`config.mk`:
```
export PLATFORM = ihp-sg13g2
export DESIGN_NAME = pmux_prog_loader
export DESIGN_NICKNAME = d
export VERILOG_FILES = /design/src/rtl/pmux_prog_pkg.sv /design/src/rtl/pmux_prog_phasegen.sv /design/src/rtl/pmux_prog_loader.sv
export SDC_FILE = /design/constraint.sdc
export NUM_CORES = 1
export LEC_CHECK = 0
export BUFFER_PORTS_ARGS = -buffer_cell sg13g2_buf_1
export CAP_MARGIN = 30
export CORE_ASPECT_RATIO = 1.2
export CORE_MARGIN = 30
export CORE_UTILIZATION = 40
export DETAILED_ROUTE_END_ITERATION = 7
export GPL_TIMING_DRIVEN = 0
export PLACE_DENSITY = 0.56
export SLEW_MARGIN = 5
export SYNTH_ARGS = -nofsm -noshare
export SYNTH_HDL_FRONTEND = slang
export SYNTH_SLANG_ARGS = --single-unit
```
`constraint.sdc`:
```
create_clock -name clk -period 1.8 [get_ports clk]
set_clock_uncertainty 0.2 [all_clocks]
set_input_delay 0.09 -clock clk [delete_from_list [all_inputs] [get_ports clk]]
set_output_delay 0.09 -clock clk [all_outputs]
set_load 0.01 [all_outputs]
```
`src/rtl/pmux_prog_pkg.sv`:
```
// Shared types and defaults for the pmux programming-chain loader.
// The state encoding is visible to the phase generator so it can time each segment.
package pmux_prog_pkg;

   typedef enum logic [2:0] {
      IDLE,
      FETCH,
      SETUP,
      PH0,
      GAP0,
      PH1,
      GAP1,
      DONE
   } state_t;

   localparam int PULSE_CYC_DEF = 2;
   localparam int GAP_CYC_DEF   = 1;
   localparam int STEP_W_DEF    = 16;
   localparam int TMR_W         = 4;

   // Terminal value of the segment timer for a segment lasting cyc cycles.
   function automatic logic [TMR_W-1:0] last_count(input int cyc);
      return TMR_W'(cyc - 1);
   endfunction

endpackage

```
`src/rtl/pmux_prog_phasegen.sv`:
```
// Segment timer and registered, non-overlapping programming clocks.
// The segment order SETUP->PH0->GAP0->PH1->GAP1 is fixed, so each clock's next value follows from state and timer alone.
module pmux_prog_phasegen
   import pmux_prog_pkg::*;
#(
   parameter int PULSE_CYC = PULSE_CYC_DEF,
   parameter int GAP_CYC   = GAP_CYC_DEF
) (
   input  logic       clk,
   input  logic       rst,
   input  logic [2:0] state,
   output logic       last,
   output logic       prog_clk0,
   output logic       prog_clk1
);

   localparam logic [TMR_W-1:0] PULSE_LAST = last_count(PULSE_CYC);
   localparam logic [TMR_W-1:0] GAP_LAST   = last_count(GAP_CYC);

   state_t           st;
   logic             in_pulse;
   logic             timed;
   logic [TMR_W-1:0] cnt;
   logic [TMR_W-1:0] cnt_end;

   assign st = state_t'(state);

   always_comb begin
      in_pulse = (st == PH0) || (st == PH1);
      timed    = in_pulse || (st == SETUP) || (st == GAP0) || (st == GAP1);
      cnt_end  = in_pulse ? PULSE_LAST : GAP_LAST;
      last     = timed && (cnt == cnt_end);
   end

   // The timer restarts at zero on every segment boundary and idles at zero in untimed states.
   always_ff @(posedge clk) begin
      if (rst) begin
         cnt       <= '0;
         prog_clk0 <= 1'b0;
         prog_clk1 <= 1'b0;
      end else begin
         cnt       <= (timed && !last) ? cnt + TMR_W'(1) : '0;
         prog_clk0 <= ((st == SETUP) && last) || ((st == PH0) && !last);
         prog_clk1 <= ((st == GAP0)  && last) || ((st == PH1) && !last);
      end
   end

endmodule

```
`src/rtl/pmux_prog_loader.sv`:
```
// Serial bitstream loader for a two-phase pmux configuration chain.
// Bytes are fetched on demand and shifted out LSB first, one bit per clk0/clk1 pulse pair.
module pmux_prog_loader
   import pmux_prog_pkg::*;
#(
   parameter int PULSE_CYC = PULSE_CYC_DEF,
   parameter int GAP_CYC   = GAP_CYC_DEF,
   parameter int STEP_W    = STEP_W_DEF
) (
   input  logic              clk,
   input  logic              rst,
   input  logic              start,
   input  logic [STEP_W-1:0] num_steps,
   input  logic              cfg_valid,
   input  logic [7:0]        cfg_data,
   output logic              cfg_ready,
   output logic              prog_in,
   output logic              prog_clk0,
   output logic              prog_clk1,
   output logic              busy,
   output logic              done
);

   state_t            state;
   logic [7:0]        byte_r;
   logic [2:0]        bit_idx;
   logic [STEP_W-1:0] remaining;
   logic              last;

   pmux_prog_phasegen #(
      .PULSE_CYC (PULSE_CYC),
      .GAP_CYC   (GAP_CYC)
   ) u_phasegen (
      .clk       (clk),
      .rst       (rst),
      .state     (state),
      .last      (last),
      .prog_clk0 (prog_clk0),
      .prog_clk1 (prog_clk1)
   );

   // Outputs are set on the transition into the state they describe, so they line up with state.
   always_ff @(posedge clk) begin
      if (rst) begin
         state     <= IDLE;
         bit_idx   <= '0;
         remaining <= '0;
         prog_in   <= 1'b0;
         cfg_ready <= 1'b0;
         busy      <= 1'b0;
         done      <= 1'b0;
      end else begin
         case (state)
            IDLE: begin
               done <= 1'b0;
               if (start) begin
                  remaining <= num_steps;
                  bit_idx   <= '0;
                  busy      <= 1'b1;
                  if (num_steps == '0) begin
                     state <= DONE;
                     done  <= 1'b1;
                  end else begin
                     state     <= FETCH;
                     cfg_ready <= 1'b1;
                  end
               end
            end
            FETCH: begin
               if (cfg_valid && cfg_ready) begin
                  byte_r    <= cfg_data;
                  prog_in   <= cfg_data[bit_idx];
                  cfg_ready <= 1'b0;
                  state     <= SETUP;
               end
            end
            SETUP: if (last) state <= PH0;
            PH0:   if (last) state <= GAP0;
            GAP0:  if (last) state <= PH1;
            PH1:   if (last) state <= GAP1;
            GAP1: begin
               if (last) begin
                  remaining <= remaining - STEP_W'(1);
                  // Stopping on the step count drops any unused high bits of the final byte.
                  if (remaining == STEP_W'(1)) begin
                     state <= DONE;
                     done  <= 1'b1;
                  end else if (bit_idx == 3'd7) begin
                     bit_idx   <= '0;
                     cfg_ready <= 1'b1;
                     state     <= FETCH;
                  end else begin
                     bit_idx <= bit_idx + 3'd1;
                     prog_in <= byte_r[bit_idx + 3'd1];
                     state   <= SETUP;
                  end
               end
            end
            DONE: begin
               done  <= 1'b0;
               busy  <= 1'b0;
               state <= IDLE;
            end
            default: state <= IDLE;
         endcase
      end
   end

endmodule
```
`ihp-sg13g2_excerpts/config.mk`:
```
# Excerpt of ihp-sg13g2/config.mk
# The design's config.mk overrides what is set with ?=.
export DONT_USE_CELLS += \
sg13g2_lgcp_1 \
sg13g2_sighold \
sg13g2_slgcp_1 \
sg13g2_dfrbp_2
export IO_PLACER_V ?= Metal2
export IO_PLACER_H ?= Metal3
export MIN_ROUTING_LAYER    ?= Metal2
export MAX_ROUTING_LAYER    ?= Metal5
```
`ihp-sg13g2_excerpts/tech.lef`:
```
# Excerpt of ihp-sg13g2/lef/sg13g2_tech.lef
LAYER Metal1
  TYPE ROUTING ;
  DIRECTION HORIZONTAL ;
  PITCH 0.42 ;
  WIDTH 0.16 ;
END Metal1
LAYER Metal2
  TYPE ROUTING ;
  DIRECTION VERTICAL ;
  PITCH 0.48 ;
  WIDTH 0.20 ;
END Metal2
LAYER Metal3
  TYPE ROUTING ;
  DIRECTION HORIZONTAL ;
  PITCH 0.42 ;
  WIDTH 0.20 ;
END Metal3
LAYER Metal4
  TYPE ROUTING ;
  DIRECTION VERTICAL ;
  PITCH 0.48 ;
  WIDTH 0.20 ;
END Metal4
LAYER Metal5
  TYPE ROUTING ;
  DIRECTION HORIZONTAL ;
  PITCH 0.42 ;
  WIDTH 0.20 ;
END Metal5
# Excerpt of ihp-sg13g2/lef/sg13g2_stdcell.lef
SITE CoreSite
  CLASS CORE ;
  SIZE 0.48 BY 3.78 ;
END CoreSite
```
`ihp-sg13g2_excerpts/setRC.tcl`:
```
# Excerpt of ihp-sg13g2/setRC.tcl
# kohm/um and pF/um, for estimates until the routed wires are extracted.
set_layer_rc -layer Metal2 -resistance 2.53519E-03 -capacitance 1.69121E-04
set_layer_rc -layer Metal3 -resistance 1.54329E-03 -capacitance 1.82832E-04
set_layer_rc -layer Metal4 -resistance 6.31424E-04 -capacitance 1.66454E-04
set_layer_rc -layer Metal5 -resistance 6.84051E-04 -capacitance 8.57431E-05
set_wire_rc -signal -resistance 2.07259E-03 -capacitance 1.73072E-04
set_wire_rc -clock -resistance 2.48603E-03 -capacitance 1.44812E-04
```
`ihp-sg13g2_excerpts/cells.lib`:
```
/* An excerpt, not the whole library; the values are those that the flow read. It holds, for a
   selection of cell families, the type with the most total area after synthesis of run 1. It also
   covers part of the worst setup path after synthesis of run 1. Some of that path's arcs have their
   delay table, in full. Of an arc's conditions, only those that set its delay on the path are kept.
   The other tables are samples, cut to their first index points. Everything else is left out. */
/* ihp-sg13g2/lib/sg13g2_stdcell_typ_1p20V_25C.lib */
library (sg13g2_stdcell_typ_1p20V_25C) {
  delay_model : table_lookup;
  capacitive_load_unit (1,pf);
  leakage_power_unit : "1pW";
  time_unit : "1ns";
  voltage_unit : "1V";
  input_threshold_pct_fall : 50;
  input_threshold_pct_rise : 50;
  nom_temperature : 25;
  nom_voltage : 1.2;
  output_threshold_pct_fall : 50;
  output_threshold_pct_rise : 50;
  slew_lower_threshold_pct_fall : 20;
  slew_lower_threshold_pct_rise : 20;
  slew_upper_threshold_pct_fall : 80;
  slew_upper_threshold_pct_rise : 80;
  operating_conditions (sg13g2_stdcell_typ_1p20V_25C) {
    process : 1;
    temperature : 25;
    voltage : 1.2;
  }
  power_lut_template (POWER_7x7ds1) {
    variable_1 : input_transition_time;
    variable_2 : total_output_net_capacitance;
  }
  lu_table_template (TIMING_DELAY_7x7ds1) {
    variable_1 : input_net_transition;
    variable_2 : total_output_net_capacitance;
  }
  power_lut_template (passive_POWER_7x1ds1) {
    variable_1 : input_transition_time;
  }
  cell (sg13g2_a21oi_1) {
    area : 9.072;
    cell_leakage_power : 114.477;
    pin (Y) {
      direction : "output";
      function : "!((A1*A2)+B1)";
    }
    pin (A1) {
      direction : "input";
      capacitance : 0.00301392;
      rise_capacitance : 0.00298592;
      fall_capacitance : 0.00304192;
    }
    pin (A2) {
      direction : "input";
      capacitance : 0.00304949;
      rise_capacitance : 0.00309582;
      fall_capacitance : 0.00300316;
    }
    pin (B1) {
      direction : "input";
      capacitance : 0.00287829;
      rise_capacitance : 0.0029488;
      fall_capacitance : 0.00280779;
    }
  }
  cell (sg13g2_a221oi_1) {
    area : 14.5152;
    pin (Y) {
      direction : "output";
      function : "!((A1*A2)+(B1*B2)+C1)";
      timing () {
        related_pin : "A2";
        timing_sense : negative_unate;
        timing_type : combinational;
        when : "(A1 * B1 * !B2 * !C1)";
        cell_rise (TIMING_DELAY_7x7ds1) {
          index_1 ("0.0186, 0.0966, 0.174, 0.3294, 0.6408, 1.263, 2.5074");
          index_2 ("0.001, 0.0234, 0.039, 0.0648, 0.108, 0.18, 0.3");
          values ( \
            "0.118621, 0.318279, 0.455509, 0.682144, 1.06126, 1.69295, 2.74547", \
            "0.148888, 0.349803, 0.48724, 0.714417, 1.09371, 1.72585, 2.77782", \
            "0.16945, 0.373222, 0.510878, 0.738071, 1.11769, 1.74922, 2.80309", \
            "0.200227, 0.415539, 0.554807, 0.782205, 1.16219, 1.79458, 2.84683", \
            "0.241427, 0.486626, 0.633852, 0.867223, 1.24912, 1.88153, 2.93511", \
            "0.2868, 0.592015, 0.759565, 1.01333, 1.41199, 2.05194, 3.10514", \
            "0.339234, 0.742133, 0.949066, 1.24206, 1.68704, 2.36914, 3.44898" \
          );
        }
      }
    }
    pin (A1) {
      direction : "input";
      capacitance : 0.00296655;
      rise_capacitance : 0.00294125;
      fall_capacitance : 0.00299185;
    }
    pin (A2) {
      direction : "input";
      capacitance : 0.00300247;
      rise_capacitance : 0.00305076;
      fall_capacitance : 0.00295419;
    }
    pin (B1) {
      direction : "input";
      capacitance : 0.00292453;
      rise_capacitance : 0.00291621;
      fall_capacitance : 0.00293285;
    }
    pin (B2) {
      direction : "input";
      capacitance : 0.00302059;
      rise_capacitance : 0.00308525;
      fall_capacitance : 0.00295594;
    }
    pin (C1) {
      direction : "input";
      capacitance : 0.0028559;
      rise_capacitance : 0.00293337;
      fall_capacitance : 0.00277843;
    }
  }
  cell (sg13g2_dfrbpq_1) {
    area : 48.9888;
    cell_leakage_power : 510.516;
    pin (Q) {
      direction : "output";
      function : "IQ";
      timing () {
        related_pin : "CLK";
        timing_sense : non_unate;
        timing_type : rising_edge;
        cell_fall (TIMING_DELAY_7x7ds1) {
          index_1 ("0.0186, 0.0966, 0.174, 0.3294, 0.6408, 1.263, 2.5074");
          index_2 ("0.001, 0.0234, 0.039, 0.0648, 0.108, 0.18, 0.3");
          values ( \
            "0.154285, 0.209118, 0.243731, 0.300859, 0.396453, 0.555453, 0.820278", \
            "0.191894, 0.246853, 0.281603, 0.338701, 0.434144, 0.593605, 0.857955", \
            "0.217177, 0.272107, 0.306819, 0.363899, 0.459339, 0.618299, 0.883161", \
            "0.253708, 0.308658, 0.343414, 0.400468, 0.495945, 0.654813, 0.919667", \
            "0.304544, 0.359502, 0.394272, 0.451322, 0.546755, 0.705678, 0.97054", \
            "0.373717, 0.428682, 0.463415, 0.520528, 0.615938, 0.774976, 1.03977", \
            "0.460282, 0.51517, 0.549932, 0.607023, 0.702482, 0.861511, 1.12629" \
          );
        }
      }
    }
    pin (CLK) {
      direction : "input";
      capacitance : 0.00276968;
      rise_capacitance : 0.00296935;
      fall_capacitance : 0.00253673;
      internal_power () {
        rise_power (passive_POWER_7x1ds1) {
          index_1 ("0.0186, 0.0966, 0.174");
          values ( \
            "0.0110468, 0.0106605, 0.0106869" \
          );
        }
      }
    }
    pin (D) {
      direction : "input";
      capacitance : 0.00141962;
      rise_capacitance : 0.00140953;
      fall_capacitance : 0.00142972;
    }
    pin (RESET_B) {
      direction : "input";
      capacitance : 0.00508666;
      rise_capacitance : 0.00509659;
      fall_capacitance : 0.00507838;
    }
    ff (IQ,IQN) {
      clear : "RESET_B'";
      clocked_on : "CLK";
      next_state : "D";
    }
  }
  cell (sg13g2_mux4_1) {
    area : 38.1024;
    cell_leakage_power : 464.975;
    pin (X) {
      direction : "output";
      function : "(A0*(!S0*!S1))+(A1*(S0*!S1))+(A2*(!S0*S1))+(A3*(S0*S1))";
    }
    pin (A0) {
      direction : "input";
      capacitance : 0.0027824;
      rise_capacitance : 0.00282588;
      fall_capacitance : 0.00273892;
    }
    pin (A1) {
      direction : "input";
      capacitance : 0.00275974;
      rise_capacitance : 0.00280055;
      fall_capacitance : 0.00271894;
    }
    pin (A2) {
      direction : "input";
      capacitance : 0.00278105;
      rise_capacitance : 0.0028228;
      fall_capacitance : 0.0027393;
    }
    pin (A3) {
      direction : "input";
      capacitance : 0.00284281;
      rise_capacitance : 0.00288339;
      fall_capacitance : 0.00280222;
    }
    pin (S0) {
      direction : "input";
      capacitance : 0.00824878;
      rise_capacitance : 0.00983066;
      fall_capacitance : 0.0066669;
    }
    pin (S1) {
      direction : "input";
      capacitance : 0.00501805;
      rise_capacitance : 0.0050733;
      fall_capacitance : 0.0049628;
    }
  }
  cell (sg13g2_nand2_1) {
    area : 7.2576;
    cell_leakage_power : 81.2456;
    pin (Y) {
      direction : "output";
      function : "!(A*B)";
    }
    pin (A) {
      direction : "input";
      capacitance : 0.00288593;
      rise_capacitance : 0.00292764;
      fall_capacitance : 0.00284422;
    }
    pin (B) {
      direction : "input";
      capacitance : 0.00297812;
      rise_capacitance : 0.00309603;
      fall_capacitance : 0.0028602;
    }
  }
  cell (sg13g2_nand2b_2) {
    area : 14.5152;
    pin (Y) {
      direction : "output";
      function : "!(!A_N*B)";
      timing () {
        related_pin : "B";
        timing_sense : negative_unate;
        timing_type : combinational;
        cell_fall (TIMING_DELAY_7x7ds1) {
          index_1 ("0.0186, 0.0966, 0.174, 0.3294, 0.6408, 1.263, 2.5074");
          index_2 ("0.001, 0.0468, 0.078, 0.1296, 0.216, 0.36, 0.6");
          values ( \
            "0.0274965, 0.129096, 0.195818, 0.305778, 0.489816, 0.795967, 1.30659", \
            "0.0485484, 0.170376, 0.237851, 0.348011, 0.532262, 0.838785, 1.34963", \
            "0.0602434, 0.206255, 0.277839, 0.389677, 0.573805, 0.880281, 1.39175", \
            "0.0761152, 0.262702, 0.346226, 0.467526, 0.655995, 0.963397, 1.47363", \
            "0.099079, 0.347005, 0.453088, 0.598841, 0.810331, 1.13004, 1.64208", \
            "0.131598, 0.468002, 0.607383, 0.796731, 1.05601, 1.42521, 1.97253", \
            "0.178514, 0.631787, 0.824381, 1.07649, 1.41881, 1.88333, 2.53376" \
          );
        }
      }
    }
    pin (A_N) {
      direction : "input";
      capacitance : 0.00219968;
      rise_capacitance : 0.00223209;
      fall_capacitance : 0.00216728;
    }
    pin (B) {
      direction : "input";
      capacitance : 0.00561566;
      rise_capacitance : 0.00570838;
      fall_capacitance : 0.00552294;
    }
  }
  cell (sg13g2_o21ai_1) {
    area : 9.072;
    cell_leakage_power : 126.64;
    pin (Y) {
      direction : "output";
      function : "!((A1+A2)*B1)";
      internal_power () {
        related_pin : "B1";
        rise_power (POWER_7x7ds1) {
          index_1 ("0.0186, 0.0966, 0.174");
          index_2 ("0.001, 0.0234");
          values ( \
            "0.00172614, 0.00224959", \
            "0.00156982, 0.00200902", \
            "0.00172095, 0.00186158" \
          );
        }
      }
    }
    pin (A1) {
      direction : "input";
      capacitance : 0.00337155;
      rise_capacitance : 0.00346418;
      fall_capacitance : 0.00327892;
    }
    pin (A2) {
      direction : "input";
      capacitance : 0.0033406;
      rise_capacitance : 0.00352754;
      fall_capacitance : 0.00315366;
    }
    pin (B1) {
      direction : "input";
      capacitance : 0.00320963;
      rise_capacitance : 0.00329962;
      fall_capacitance : 0.00311964;
    }
  }
}
```
# The excerpt's cells in the synthesized netlist of run 1
[synth_cells_by_type] lib_cell="dfrbpq_1" count=40 area_um2=1959.6
[synth_cells_by_type] lib_cell="o21ai_1" count=34 area_um2=308.4
[synth_cells_by_type] lib_cell="a21oi_1" count=32 area_um2=290.3
[synth_cells_by_type] lib_cell="mux4_1" count=5 area_um2=190.5
[synth_cells_by_type] lib_cell="nand2_1" count=25 area_um2=181.4
[synth_cells_by_type] lib_cell="a221oi_1" count=4 area_um2=58.1
[synth_cells_by_type] lib_cell="nand2b_2" count=1 area_um2=14.5
[synth_cells_by_type] lib_cell="other types (29)" count=158 area_um2=1650.9
[synth_cells_by_type] lib_cell="total" count=299 area_um2=4653.7

# Slew, load and delay along the worst setup path after synthesis of run 1
# OpenSTA, ideal clock, no wires.
[synth_launch] kind="register to register" launch_clk_at_ns=0.0000
[synth_path_arcs] lib_cell="dfrbpq_1" pins="CLK -> Q" edges="rise -> fall" input_slew_ns=0.0000 output_load_pF=0.0168 cell_delay_ns=0.1839
[synth_path_arcs] lib_cell="buf_16" pins="A -> X" edges="fall -> fall" input_slew_ns=0.0597 output_load_pF=0.0311 cell_delay_ns=0.0880
[synth_path_arcs] lib_cell="nor4_2" pins="B -> Y" edges="fall -> rise" input_slew_ns=0.0232 output_load_pF=0.0177 cell_delay_ns=0.2081
[synth_path_arcs] lib_cell="nand2b_2" pins="B -> Y" edges="rise -> fall" input_slew_ns=0.2097 output_load_pF=0.0110 cell_delay_ns=0.0980
[synth_path_arcs] lib_cell="a22oi_1" pins="A1 -> Y" edges="fall -> rise" input_slew_ns=0.0753 output_load_pF=0.0171 cell_delay_ns=0.1719
[synth_path_arcs] lib_cell="nand4_1" pins="D -> Y" edges="rise -> fall" input_slew_ns=0.1817 output_load_pF=0.0030 cell_delay_ns=0.1442
[synth_path_arcs] lib_cell="a221oi_1" pins="A2 -> Y" edges="fall -> rise" input_slew_ns=0.0808 output_load_pF=0.0014 cell_delay_ns=0.1464
[synth_path_end] t_arrival_ns=1.0405 required_ns=1.4598 setup_slack_ns=0.4194

==> impl_metrics.toml, run 1 <==
[global_route]
grt_pass1_wl_um = 16600
grt.total_usage_pct = 5.20
grt_antenna_before_repair = 0
grt_max_degree = 9
grt_pass1_vias = 2585
overflow = 0

[final_layout]
layout.nets = 456
fin_cells = 426
diodes = 0
drive_above_1_share_pct = 7.98
multi_input_comb_area_mm2 = 0.00240
post-route-util_pct = 51.6
stdcell_area_mm2 = 0.00593
area_delta_synth_final_pct = 27.3
ff_latch_area_mm2 = 0.00196
n_fill_cell = 693

[clocking]
cts_buffers = 9
cts-htree-levels = 3
cts_tree = "done"
cts_root_buf = "buf_4"
clock_latency_ns = 0.23
clockBufferDepth = 2
cts_sinks = 40
clk_pin_slew_ns = 0.04

[setup_path]
arrival_ns = 1.62
cp_top_family = "simple AND/OR/NAND/NOR gates"
crit_top_cell = "buf_4"
crit_fanout = 8
path_cells = "buf_8, buf_2, nand3b_1, buf_4, buf_4, nor4_2, nand2_1, o21ai_1, and3_1"
cp-start-kind = "flop"
end_kind = "flop"
cpPeakStageDelay_ns = 0.24
worst_path_max_delay_cell = "nand2_1"
cp_num_buf_inv = 4
path_class = "flop to flop"
worst_ep_required_time_ns = 1.71

[sta]
fmax_ghz = 0.585
drv_fanout = 0
hold_viol_final = 0
tightest_slew_ns = 0.364
post-route-min-period_ns = 1.71
slew_viol_final = 0
relSlewSlack_pct = 85.5
setup_viol_count_final = 0
fin_crit_sh_pct = 95.0
rsz0062_at_grt = "true"
holdWs_ns = 0.0584

[power_and_ir_drop]
power.total_uw = 2660
comb_power_share_pct = 27.9
p_leak_uw = 0.372
clockPowerShare_pct = 14.3
pwr-share-seq_pct = 57.7
switching_share_pct = 25.9
power_density_mw_per_mm2 = 449
netSwitchingPower_uw = 689
vdd_drop_max_uv = 3630
power.internal_uw = 1970

[run]
drv_cap = 0

[min_path]
hold_class = "input pin to flop"

[placement]
place.detailed.hpwl_um = 7870
numPortBuffers = 32
gp_congestion = 0.488
dpl_cell_area_mm2 = 0.00529
dp.cells = 387

[route]
via_per_inst = 6.04
postRouteAntennaNets = 0
num_vias = 2575
firstDrtPassIters = 4
routed_wl_um = 10600
drc = 0
first_iter_violations = 165
wire_per_inst_um = 24.8

[die]
die_h_um = 178
dieArea_mm2 = 0.0282
taps = 0
ios = 34
die_width_um = 158
start_util_pct = 40.6
rows = 31
coreArea_mm2 = 0.0115

[synth]
synth_warnings = 1
yosys.cell_types.count = 36
ys_seq_elements = 40
synthCells = 299
yosys-top-cells-count = "dfrbpq_1 (40), o21ai_1 (34), a21oi_1 (32)"
yosys-top-cells-area = "dfrbpq_1 (42%), o21ai_1 (6.6%), a21oi_1 (6.2%), mux4_1 (4.1%), nand2_1 (3.9%)"
synth_top_area_share_pct = 42.1
synthFlopType = "dfrbpq_1"
synth_most_common_cell = "dfrbpq_1"
synth_top_area_cell = "dfrbpq_1"
synth_area_mm2 = 0.00465
postSynthAreaPerCell_um2 = 15.6
ys_seq_area_share_pct = 42.1

[status]
outcome = "finished clean"
-- worst min-delay path, cell delays in order --
cell and delay [ns]:
buf_1 0.07, nand4_1 0.09, a21oi_1 0.10, nand4_1 0.05, nand2b_1 0.05
-- layout by cell type, fill, tap and decap left out, types with 2 or more instances in the layout --
master	instances
o21ai_1	34
mux4_1	5
inv_1	14
a21o_1	5
and3_1	3
or2_1	8
dfrbpq_1	40
nor2_2	3
a21oi_1	32
buf_1	56
dlygate4sd3_1	26
mux2_1	8
nor4_2	3
nor3_1	11
buf_2	7
a221oi_1	4
nand3b_1	3
nor2_1	18
xnor2_1	2
nand4_1	8
nor4_1	10
a22oi_1	5
or4_1	3
tiehi	40
nand3_1	7
buf_4	16
nand2b_1	4
and2_1	14
nand2_1	25
or3_1	4
-- final cells by class --
type                    count  share of cell area [%]
inverters                  14                    1.29
repair buffers             79                    14.3
plain buffers              19                    3.70
tie cells                  40                    4.90
clock buffers               9                    2.20
multi-input cells         225                    40.6
flip-flops and latches     40                    33.1
-- power by group through the flow --
| stage | registers (uW) | clock network [uW] | logic [uW] |
|---|---|---|---|
| after detailed placement | 1550 | 0 | 678 |
| after CTS | 1540 | 406 | 720 |
| final | 1530 | 381 | 742 |
| after global routing | 1550 | 431 | 815 |
| after floorplan | 1530 | 0 | 488 |
| after global placement | 1550 | 0 | 646 |
-- metrics by stage --
step	setup TNS, ns	setup WS, ns
after CTS	0	0.0152
after detailed placement	-2.52	-0.280
final	0	0.0903
after global placement	0	0.152
after floorplan	0	0.419
after global routing	-0.00127	-0.00127
-- metal layers --
| layer | GRT usage (%) | vias up | routed length (um) |
|---|---|---|---|
| Metal3 | 7.30 | 57 | 4270 |
| Metal5 | 0 | - | 0 |
| Metal4 | 0.114 | 0 | 278 |
| Metal2 | 14.3 | 1191 | 6020 |
| Metal1 | - | 1327 | - |
-- flip-flops by register name (all words and copies together) (netlist names) --
name,count
bit_idx,3
busy,1
byte_r,8
cfg_ready,1
done,1
prog_in,1
remaining,16
state,3
u_phasegen.cnt,4
u_phasegen.prog_clk0,1
u_phasegen.prog_clk1,1
-- worst paths after layout --
kind,from,endpoint,slack (ns),cells past startpoint
max reg2reg,state[2],done,0.09,9
min reg2reg,busy,busy,0.11,2
max,state[2],done,0.09,9
min,cfg_valid,prog_in,0.06,5
-- kinds of logic (layout without fill, tap and decap cells) --
kind of cell / Yosys count / in the layout / share of synthesized area [%]
AO/OA/AOI/OAI: 80 / 80 / 16.6
buffers and inverters: 33 / 121 / 6.24
flip-flops: 40 / 40 / 42.1
XOR/XNOR: 3 / 3 / 0.936
other: 1 / 40 / 0.156
AND/OR/NAND/NOR: 128 / 128 / 26.3
multiplexers: 14 / 14 / 7.64
-- repair_timing --
item | CTS | global route
endpoints found under the hold margin | 26 | 0
hold buffers | 26 | 0
resized for setup | 5 | 5
pin swaps | 1 | 1
setup buffers | 1 | 3
setup endpoints to repair | 13 | 13
(Power assumes the default switching activity.)
==> run 2: changes to the inputs <==
BUFFER_PORTS_ARGS = -buffer_cell sg13g2_buf_2   (was -buffer_cell sg13g2_buf_1)
CORE_ASPECT_RATIO = 0.75   (was 1.2)
==> impl_metrics.toml, run 2 (synthesis results as in run 1) <==
[setup_path]
worst_path_max_delay_cell = "dfrbpq_1"
rr_startpoint = "state[2]"
crit_fanout = 8
worst_ep_required_time_ns = 1.71
arrival_ns = 1.64
path_cells = "buf_8, buf_2, nand3b_1, buf_4, nand2b_2, and2_1, buf_4, buf_4, buf_2, buf_4, o21ai_1, a21oi_1"
cpPeakStageDelay_ns = 0.19
end_kind = "flop"
ff2ff_path_depth = 12
path_class = "flop to flop"
cp-start-kind = "flop"
startpoint = "state[2]"
crit_top_cell = "buf_4"

[clocking]
clock_latency_ns = 0.23
clockBufferDepth = 2
cts_sinks = 40
cts_buffers = 9
clk_pin_slew_ns = 0.05
cts_tree = "done"
cts_root_buf = "buf_4"
cts-htree-levels = 3

[sta]
slew_viol_final = 0
hold_viol_final = 0
rsz0062_at_grt = "false"
post-route-min-period_ns = 1.73
setup_viol_count_final = 0
fin_crit_sh_pct = 96.2
fmax_ghz = 0.578
holdWs_ns = 0.0302
drv_fanout = 0
relSlewSlack_pct = 85.5
tightest_slew_ns = 0.364

[placement]
dpl_cell_area_mm2 = 0.00535
numPortBuffers = 32
gp_congestion = 0.477
place.detailed.hpwl_um = 7980

[final_layout]
drive_above_1_share_pct = 15.3
regMostFlops = "remaining"
diodes = 0
layout.nets = 455
largest_reg_flops = 16
reg.largest.list = "remaining (16), byte_r (8), u_phasegen.cnt (4)"
area_delta_synth_final_pct = 28.2
layout_common_cells = "dfrbpq_1 (40), tiehi (40), buf_2 (39), o21ai_1 (34), a21oi_1 (31)"
stdcell_area_mm2 = 0.00597

[route]
route.metal4.wl_um = 248
routed_wl_um = 10600
wl_metal2_um = 5250
via_per_inst = 5.88
drc = 0
first_iter_violations = 170
postRouteAntennaNets = 0
wire_per_inst_um = 25.0
firstDrtPassIters = 4
dr_wl_metal3_um = 5120
num_vias = 2500

[min_path]
worstHoldStart = "cfg_valid"
hold_class = "input pin to flop"
hold_depth = 5

[global_route]
grt.total_usage_pct = 5.10
grt_pass1_wl_um = 16400
grt_pass1_vias = 2615
grt_max_degree = 9
grt_antenna_before_repair = 0
overflow = 0

[power_and_ir_drop]
power_density_mw_per_mm2 = 449
netSwitchingPower_uw = 700
vdd_drop_max_uv = 3760
comb_power_share_pct = 28.2
p_leak_uw = 0.363
clockPowerShare_pct = 14.5
pwr-share-seq_pct = 57.3
switching_share_pct = 26.1
power.internal_uw = 1980

[die]
coreArea_mm2 = 0.0112
taps = 0
die_width_um = 185
die_h_um = 153
dieArea_mm2 = 0.0283
start_util_pct = 41.4
rows = 24
ios = 34

[run]
drv_cap = 0

[status]
outcome = "finished clean"
run 2: changes by cell type in the layout (fill, tap and decap cells not counted):
| cell | before | now |
|---|---|---|
| a21oi_1 | 32 | 31 |
| a21oi_2 | 0 | 1 |
| buf_1 | 56 | 24 |
| buf_2 | 7 | 39 |
| buf_4 | 16 | 15 |
| nor3_1 | 11 | 12 |
| nor3_2 | 1 | 0 |
run 2: cell type report:
class | count | area [um^2]
sequential | 40 | 1960
clock buffer | 9 | 131
fill | 643 | 5270
multi-input combinational | 225 | 2400
tie | 40 | 290
inverter | 14 | 76.2
buffer | 19 | 220
timing repair buffer | 78 | 889
run 2: worst paths after layout:
check                                     end  slack (ns)
worst min register to register  remaining[11]        0.11
worst max-delay path             remaining[1]        0.07
worst min-delay path                  prog_in        0.03
worst max register to register   remaining[1]        0.07
run 2: what timing repair did:
action                     4_1_cts  5_1_grt
hold buffers                    26        0
setup buffers                    1        2
setup endpoints to repair       13       11
hold endpoints to repair        27        0
pin swaps                        1        1
resized for setup                6        6
run 2: routing by layer:
metal,share of wire (%),GRT usage (%),up-vias
Metal5,0,0,-
Metal3,48,9.03,52
Metal4,2.3,0,0
Metal1,-,-,1322
Metal2,49,11.6,1126
run 2: power groups by stage:
stage | registers, uW | logic (uW) | clock network, uW
6_report | 1540 | 755 | 390
5_1_grt | 1550 | 824 | 436
4_1_cts | 1530 | 734 | 411
3_5_place_dp | 1550 | 688 | 0
3_3_place_gp | 1550 | 664 | 0
2_1_floorplan | 1530 | 488 | 0
run 2: worst max-delay path, delay by kind of cell, from the launching register on:
| family | cells | cell delay [ns] |
|---|---|---|
| AO/OA/AOI/OAI | 2 | 0.22 |
| buffers and inverters | 7 | 0.67 |
| flip-flops | 1 | 0.19 |
| AND/OR/NAND/NOR | 3 | 0.33 |
run 2: per-stage QoR:
step | setup TNS [ns] | total power, uW | cells | utilization [%] | setup WS, ns
2_1_floorplan | 0 | 2020 | 338 | - | 0.419
3_3_place_gp | 0 | 2210 | 370 | 46.5 | 0.201
3_5_place_dp | -2.23 | 2240 | 387 | 47.6 | -0.271
4_1_cts | 0 | 2680 | 423 | 52.8 | 0.0149
5_1_grt | 0 | 2810 | 425 | 53.1 | 0.00681
6_report | 0 | 2680 | 425 | 53.1 | 0.0691
